**config.mk**
```make
export PLATFORM = ihp-sg13g2
export DESIGN_NAME = info_banner_ctrl
export DESIGN_NICKNAME = d
export VERILOG_FILES = /design/src/rtl/info_banner_ctrl.sv
export SDC_FILE = /design/constraint.sdc
export NUM_CORES = 1
export LEC_CHECK = 0
export ABC_AREA = 1
export BUFFER_PORTS_ARGS = -buffer_cell sg13g2_buf_2
export CORE_AREA = 25 25 134 116
export CTS_BUF_LIST = sg13g2_buf_2 sg13g2_buf_4 sg13g2_buf_8
export DETAILED_ROUTE_END_ITERATION = 6
export DIE_AREA = 0 0 159 141
export PLACE_DENSITY = 0.78
export SETUP_SLACK_MARGIN = 0.3
export SLEW_MARGIN = 20
export SYNTH_ARGS = -nofsm -noshare
export SYNTH_HDL_FRONTEND = slang
export SYNTH_SLANG_ARGS = --single-unit
```
**constraint.sdc**
```tcl
create_clock -name clk -period 1.6 [get_ports clk]
set_clock_uncertainty 0.2 [all_clocks]
set_input_delay 0.32 -clock clk [delete_from_list [all_inputs] [get_ports clk]]
set_output_delay 0.32 -clock clk [all_outputs]
set_load 0.05 [all_outputs]
```
**src/rtl/info_banner_ctrl.sv**
```systemverilog
// Slide-in / hold / slide-out controller for an on-screen info banner.
// Tracks the banner top row per frame and reports pixel hits with bitmap offsets.
module info_banner_ctrl #(
    parameter int OBJECT_WIDTH_X  = 300,
    parameter int OBJECT_HEIGHT_Y = 100,
    parameter int TARGET_X        = 20,
    parameter int TARGET_Y        = 10,
    parameter int START_Y         = -100,
    parameter int SLIDE_STEP      = 10,
    parameter int HOLD_FRAMES     = 3
) (
    input  logic        clk,
    input  logic        resetN,
    input  logic [10:0] pixelX,
    input  logic [10:0] pixelY,
    input  logic        startOfFrame,
    input  logic        showReq,
    output logic [10:0] offsetX,
    output logic [10:0] offsetY,
    output logic        InsideRectangle,
    output logic        busy
);

    typedef enum logic [1:0] {
        IDLE      = 2'd0,
        SLIDE_IN  = 2'd1,
        HOLD      = 2'd2,
        SLIDE_OUT = 2'd3
    } state_t;

    localparam logic signed [11:0] X_LO     = 12'(TARGET_X);
    localparam logic signed [11:0] X_HI     = 12'(TARGET_X + OBJECT_WIDTH_X);
    localparam logic signed [11:0] HEIGHT_S = 12'(OBJECT_HEIGHT_Y);
    localparam logic signed [11:0] TGT_Y    = 12'(TARGET_Y);
    localparam logic signed [11:0] STRT_Y   = 12'(START_Y);
    localparam logic signed [11:0] STEP_S   = 12'(SLIDE_STEP);
    localparam logic        [7:0]  HOLD_END = 8'(HOLD_FRAMES - 1);

    state_t             state_q;
    logic signed [11:0] topLeftY_q;
    logic        [7:0]  frameCnt_q;
    logic               inside_q;
    logic        [10:0] offX_q;
    logic        [10:0] offY_q;

    logic signed [11:0] pxS;
    logic signed [11:0] pyS;
    logic signed [11:0] yHi;
    logic signed [11:0] diffX;
    logic signed [11:0] diffY;
    logic signed [11:0] stepUp;
    logic signed [11:0] stepDn;
    logic signed [11:0] slideInY;
    logic signed [11:0] slideOutY;
    logic               insideNow;

    // Pixel coordinates are zero-extended, so rows above the screen never match.
    always_comb begin
        pxS       = $signed({1'b0, pixelX});
        pyS       = $signed({1'b0, pixelY});
        yHi       = topLeftY_q + HEIGHT_S;
        diffX     = pxS - X_LO;
        diffY     = pyS - topLeftY_q;
        insideNow = (state_q != IDLE) &&
                    (pxS >= X_LO) && (pxS < X_HI) &&
                    (pyS >= topLeftY_q) && (pyS < yHi);
        stepUp    = topLeftY_q + STEP_S;
        stepDn    = topLeftY_q - STEP_S;
        slideInY  = (stepUp >= TGT_Y)  ? TGT_Y  : stepUp;
        slideOutY = (stepDn <= STRT_Y) ? STRT_Y : stepDn;
    end

    always_ff @(posedge clk or negedge resetN) begin
        if (!resetN) begin
            state_q    <= IDLE;
            topLeftY_q <= STRT_Y;
            frameCnt_q <= '0;
            inside_q   <= 1'b0;
            offX_q     <= '0;
            offY_q     <= '0;
        end else begin
            inside_q <= insideNow;
            offX_q   <= insideNow ? diffX[10:0] : '0;
            offY_q   <= insideNow ? diffY[10:0] : '0;

            case (state_q)
                IDLE: begin
                    if (showReq) begin
                        state_q <= SLIDE_IN;
                    end
                end
                SLIDE_IN: begin
                    if (startOfFrame) begin
                        topLeftY_q <= slideInY;
                        if (slideInY == TGT_Y) begin
                            state_q    <= HOLD;
                            frameCnt_q <= '0;
                        end
                    end
                end
                HOLD: begin
                    // A fresh request restarts the hold, even on the exit frame.
                    if (showReq) begin
                        frameCnt_q <= '0;
                    end else if (startOfFrame) begin
                        if (frameCnt_q == HOLD_END) begin
                            state_q    <= SLIDE_OUT;
                            frameCnt_q <= '0;
                        end else begin
                            frameCnt_q <= frameCnt_q + 8'd1;
                        end
                    end
                end
                SLIDE_OUT: begin
                    if (showReq) begin
                        state_q <= SLIDE_IN;
                    end else if (startOfFrame) begin
                        topLeftY_q <= slideOutY;
                        if (slideOutY == STRT_Y) begin
                            state_q <= IDLE;
                        end
                    end
                end
                default: state_q <= IDLE;
            endcase
        end
    end

    assign InsideRectangle = inside_q;
    assign offsetX         = offX_q;
    assign offsetY         = offY_q;
    assign busy            = (state_q != IDLE);

endmodule

```
==> impl_metrics.tcl, run 1 <==
set metrics [dict create \
    status "finished, violations left" \
    failed_checks "negative setup slack" \
    route.metal4.wl_um 677 \
    vias 2970 \
    ctsHoldBuffers 0 \
    finalCritPeriodShare_pct 109 \
    grt_overflow_total 0 \
    cp-start-kind "flop" \
    synthDistinctLibCells 27 \
    final_util_pct 68.1 \
    ant_nets 0 \
    io_pins 50 \
    crit_required_ns 1.50 \
    period_needed_ns 1.74 \
    hold_start "pixelX[0]" \
    tritoncts "done" \
    wire_per_inst_um 21.4 \
    arrival_ns 1.64 \
    synthTopCellsByArea "dfrbpq_1 (39%), nand2_1 (9.1%), nor2_1 (6.4%)" \
    synth_area_mm2 0.00484 \
    final_nets 562 \
    route.metal3.wl_um 5170 \
    drcViolationCount 0 \
    stdcell_count 541 \
    drv_fanout 0 \
    grt_pass1_wl_um 18400 \
    power_density_mw_per_mm2 759 \
    grt_max_degree 9 \
    rsz0062_at_grt "true" \
    synth_area_leader_cell "dfrbpq_1" \
    path_clk_slew_ns 0.05 \
    postPlaceCellArea_mm2 0.00588 \
    power_mw 4.88 \
    crit_fanout 8 \
    place_congestion 0.516 \
    drtPass1Iterations 4 \
    initial_core_util_pct 51.3 \
    diodes 0 \
    synth_seq_area_share_pct 39.5 \
    hp-class "input port to flop" \
    syn2layout_area_growth_pct 32.7 \
    slew_headroom_pct 89.6 \
    portBuffers 43 \
    cts_buffer_depth 2 \
    drive_above_1_share_pct 25.9 \
    maxSlewViolCount 0 \
    criticalPathCategory "flop to flop" \
    peakVddDrop_uv 26800 \
    setup_viol 39 \
    rows 23 \
    synth_top_area_share_pct 39.5 \
    final_area_mm2 0.00642 \
    hpwl_um 8890 \
    vias_per_cell 5.49 \
    maxCapViolCount 0 \
    r2r-start "topLeftY_q[3]" \
    worstMarginPinSlew_ns 0.260 \
    max_freq_mhz 575 \
    syn_inst 378 \
    hold_viol_final 0 \
    ys_seq_elements 39 \
    grt_usage_pct 7.10 \
    fp.dieH_um 141 \
    dp.cells 503 \
    p_leak_nw 223 \
    routedLengthmetal2_um 5720 \
    critical_path.endpoint_type "flop" \
    tap-cell-count 0 \
    cts_root_buf "buf_4" \
    cts.sinks 39 \
    dp_worst_setup_slack_ns -0.177 \
    drt_iter0_drc 179 \
    antenna_found_initial 0 \
    wl_um 11600 \
    cts_made_buffers 9 \
    critPathLaunch "topLeftY_q[3]" \
    tns_ns -3.40 \
    fin_hold_ws_ns 0.0435 \
    ys_warn_count 1 \
    chipWidth_um 159 \
    core_mm2 0.00943 \
    setup_ws_ns -0.138 \
    grt_pass1_vias 2916 \
    avgSynthCellArea_um2 12.8 \
    ys.flop_type "dfrbpq_1" \
    h-tree-depth 3 \
    dieArea_mm2 0.0224 \
    clk_latency_ns 0.23 \
]
-- state kept, by name (all words and copies together) (netlist names) --
| signal | cells |
|---|---|
| offsetX | 9 |
| topLeftY_q | 12 |
| InsideRectangle | 1 |
| state_q | 2 |
| frameCnt_q | 8 |
| offsetY | 7 |
-- kinds of logic (layout without fill, tap and decap cells) --
group | after synthesis | after routing | share of synthesized area (%)
xor gates and xnor gates | 24 | 24 | 7.20
AOI/OAI and AO/OA | 63 | 63 | 12.4
other | 1 | 6 | 0.150
DFF | 39 | 39 | 39.5
and+or+nand+nor | 188 | 188 | 32.7
buffers and inverters | 63 | 221 | 8.14
-- worst max-delay path: stages, from the launching register on --
cell and delay (ns):
dfrbpq_2 0.20, nor2_2 0.08, nand2_2 0.06, nand3_1 0.06, nand3_1 0.15, nor2_2 0.12, nand2_2 0.06, xnor2_1 0.13
nand4_1 0.18, a21oi_2 0.10, nand2_2 0.10, buf_8 0.12, nor2b_2 0.06
-- final timing paths --
check	slack, ns	cells after the start	end
min	0.04	2	offsetX[0]
max in group asynchronous	0.64	3	offsetY[5]
max	-0.14	12	offsetX[6]
min in group asynchronous	0.13	1	frameCnt_q[2]
min reg2reg	0.13	2	frameCnt_q[4]
max reg2reg	-0.14	12	offsetX[6]
-- power by group --
| group | switching [mW] | internal [mW] |
|---|---|---|
| clock network | 0.240 | 0.280 |
| registers | 0.127 | 1.63 |
| logic | 1.49 | 1.11 |
| total | 1.86 | 3.02 |
-- what timing repair did --
item                       CTS  global route
setup endpoints to repair   39            40
cloned                       0             0
resized for setup           25            25
setup buffers               18             4
pin swaps                   11            11
-- routing by layer --
layer | share of wire [%] | GRT usage, %
Metal4 | 5.9 | 0.426
Metal5 | 0 | 0
Metal2 | 49 | 17.5
Metal3 | 45 | 11.3
-- cells in the mapped netlist, types with 3 or more instances --
cell type,instances
a21oi_1,26
a22oi_1,7
buf_1,8
dfrbpq_1,39
inv_1,50
nand2_1,61
nand2_2,4
nand2b_1,10
nand3_1,28
nor2_1,43
nor2_2,5
nor2b_1,12
nor2b_2,9
nor3_1,10
o21ai_1,27
xnor2_1,21
xor2_1,3
-- cell usage in the layout, fill, tap and decap left out, types with 21 or more instances in the layout --
cell type	instances
buf_1	92
nand2_1	54
nor2_1	31
nand3_1	28
dfrbpq_1	34
buf_2	60
xnor2_1	21
o21ai_1	27
a21oi_1	21
inv_1	48
-- cell type report --
class | count | area, µm²
Inverter | 53 | 314
Clock inverter | 1 | 5.44
Clock buffer | 15 | 185
Timing Repair Buffer | 152 | 1270
Multi-Input combinational cell | 275 | 2680
Sequential cell | 39 | 1920
Fill cell | 495 | 3010
Tie cell | 6 | 43.5
(Power assumes the default switching activity.)
==> run 2: changes to the inputs <==
BUFFER_PORTS_ARGS = -buffer_cell sg13g2_buf_4   (was -buffer_cell sg13g2_buf_2)
RECOVER_POWER = 25   (was default)
==> impl_metrics.tcl, run 2 (synthesized netlist as in run 1, its figures left out) <==
set metrics [dict create \
    antenna_found_initial 0 \
    arrival_ns 1.69 \
    final_nets 548 \
    wl_um 10800 \
    failed_checks "negative setup slack" \
    drv_fanout 0 \
    cp-start-kind "flop" \
    slew_headroom_pct 91.2 \
    h-tree-depth 3 \
    cts.sinks 39 \
    diodes 0 \
    tap-cell-count 0 \
    maxSlewViolCount 0 \
    setup_ws_ns -0.180 \
    critPathLaunch "topLeftY_q[2]" \
    cpMaxStageDelayCell "dfrbpq_2" \
    r2r_end "offsetY[2]" \
    power_density_mw_per_mm2 739 \
    vias_per_cell 5.50 \
    crit_chain "nor2_2 > nand2_2 > nand3_1 > nand3_1 > nor2_2 > xnor2_1 > nand2b_2 > nand4_1 > a21oi_2 > nand2_2 > buf_4 > nor2b_2" \
    dieArea_mm2 0.0224 \
    clk_latency_ns 0.23 \
    drtPass1Iterations 4 \
    worstMarginPinSlew_ns 0.220 \
    max_flop_register "topLeftY_q" \
    max_freq_mhz 562 \
    dp.cells 489 \
    path_clk_slew_ns 0.05 \
    r2r_setup_slack_ns -0.18 \
    crit_fanout 8 \
    r2r-start "topLeftY_q[2]" \
    tritoncts "done" \
    rsz0062_at_grt "true" \
    setup_viol 36 \
    rows 23 \
    drive_above_1_share_pct 23.1 \
    portBuffers 43 \
    maxCapViolCount 0 \
    p_leak_nw 227 \
    cts_buffer_depth 2 \
    grt_overflow_total 0 \
    syn2layout_area_growth_pct 32.8 \
    peakVddDrop_uv 11400 \
    crit_required_ns 1.51 \
    grt_max_degree 9 \
    drcViolationCount 0 \
    place_congestion 0.515 \
    grt_usage_pct 6.63 \
    ctsHoldBuffers 0 \
    largest_reg_flops 12 \
    grt_pass1_vias 2946 \
    finalCritPeriodShare_pct 111 \
    cts_root_buf "buf_4" \
    final_util_pct 68.2 \
    wire_per_inst_um 20.5 \
    grt_pass1_wl_um 17400 \
    period_needed_ns 1.78 \
    critical_path.endpoint_type "flop" \
    drt_iter0_drc 184 \
    final_common_cell "buf_1" \
    io_pins 50 \
    criticalPathCategory "flop to flop" \
    hold_viol_final 0 \
    chipWidth_um 159 \
    cts_made_buffers 9 \
    layout_common_cells "buf_1 (84), nand2_1 (56), buf_4 (52)" \
    vias 2897 \
    reg2regPathDepth 12 \
    hp-class "input port to flop" \
    core_mm2 0.00943 \
    cp-endpoint "offsetY[2]" \
    ant_nets 0 \
    fin_hold_ws_ns 0.0417 \
    hpwl_um 8560 \
    stdcell_count 527 \
    initial_core_util_pct 51.3 \
    status "finished, violations left" \
    fp.dieH_um 141 \
    max_stage_delay_ns 0.21 \
]
==> run 2: critical path, delay by kind of cell (launching register included) <==
kind	cells	cell delay, ns
and+or+nand+nor	9	0.91
DFF	1	0.21
buffers and inverters	1	0.13
xor gates and xnor gates	1	0.12
AOI/OAI and AO/OA	1	0.09
==> run 2: layout make-up <==
type	instances	area, µm²
timing repair buffer	138	1350
sequential	39	1920
clock buffer	15	185
clock inverter	1	5.44
multi-input combinational	275	2610
inverter	53	312
fill	479	3000
tie	6	43.5
==> run 2: worst min-delay path by stage <==
stage                              from            end  slack, ns  cells after the start
after detailed placement  frameCnt_q[2]  frameCnt_q[2]       0.09                      2
after global placement    frameCnt_q[6]  frameCnt_q[6]       0.09                      2
final                         pixelX[0]     offsetX[0]       0.04                      2
after global routing          pixelX[0]     offsetX[0]       0.02                      2
after floorplan           frameCnt_q[6]  frameCnt_q[6]       0.07                      2
after CTS                     pixelX[0]     offsetX[0]       0.03                      2
==> run 2: routing by layer <==
metal	global-route usage, %	routed length, µm	vias to the layer above	share of wire [%]
Metal1	-	-	1529	-
Metal2	16.1	5360	1289	50
Metal3	11.1	5030	79	47
Metal4	0	410	0	3.8
Metal5	0	0	-	0
==> run 2: what timing repair did <==
| action | in CTS | in global routing |
|---|---|---|
| setup endpoints to repair | 39 | 40 |
| hold endpoints to repair | 0 | 0 |
| resized for setup | 7 | 25 |
| setup buffers | 18 | 4 |
| pin swaps | 6 | 11 |
==> run 2: report_power, final <==
group | internal [mW] | switching [mW]
clock network | 0.280 | 0.258
registers | 1.63 | 0.127
logic | 1.04 | 1.41
total | 2.95 | 1.79
==> run 2: through the flow <==
stage	cell area, µm²	setup TNS (ns)	setup slack [ns]	power, mW
6_report	6430	-3.54	-0.180	4.75
5_1_grt	6430	-7.71	-0.281	5.08
4_1_cts	6320	-2.29	-0.103	4.63
3_5_place_dp	5970	-3.65	-0.187	3.98
3_3_place_gp	5970	-2.50	-0.147	3.91
2_1_floorplan	4890	-0.258	-0.0272	3.23
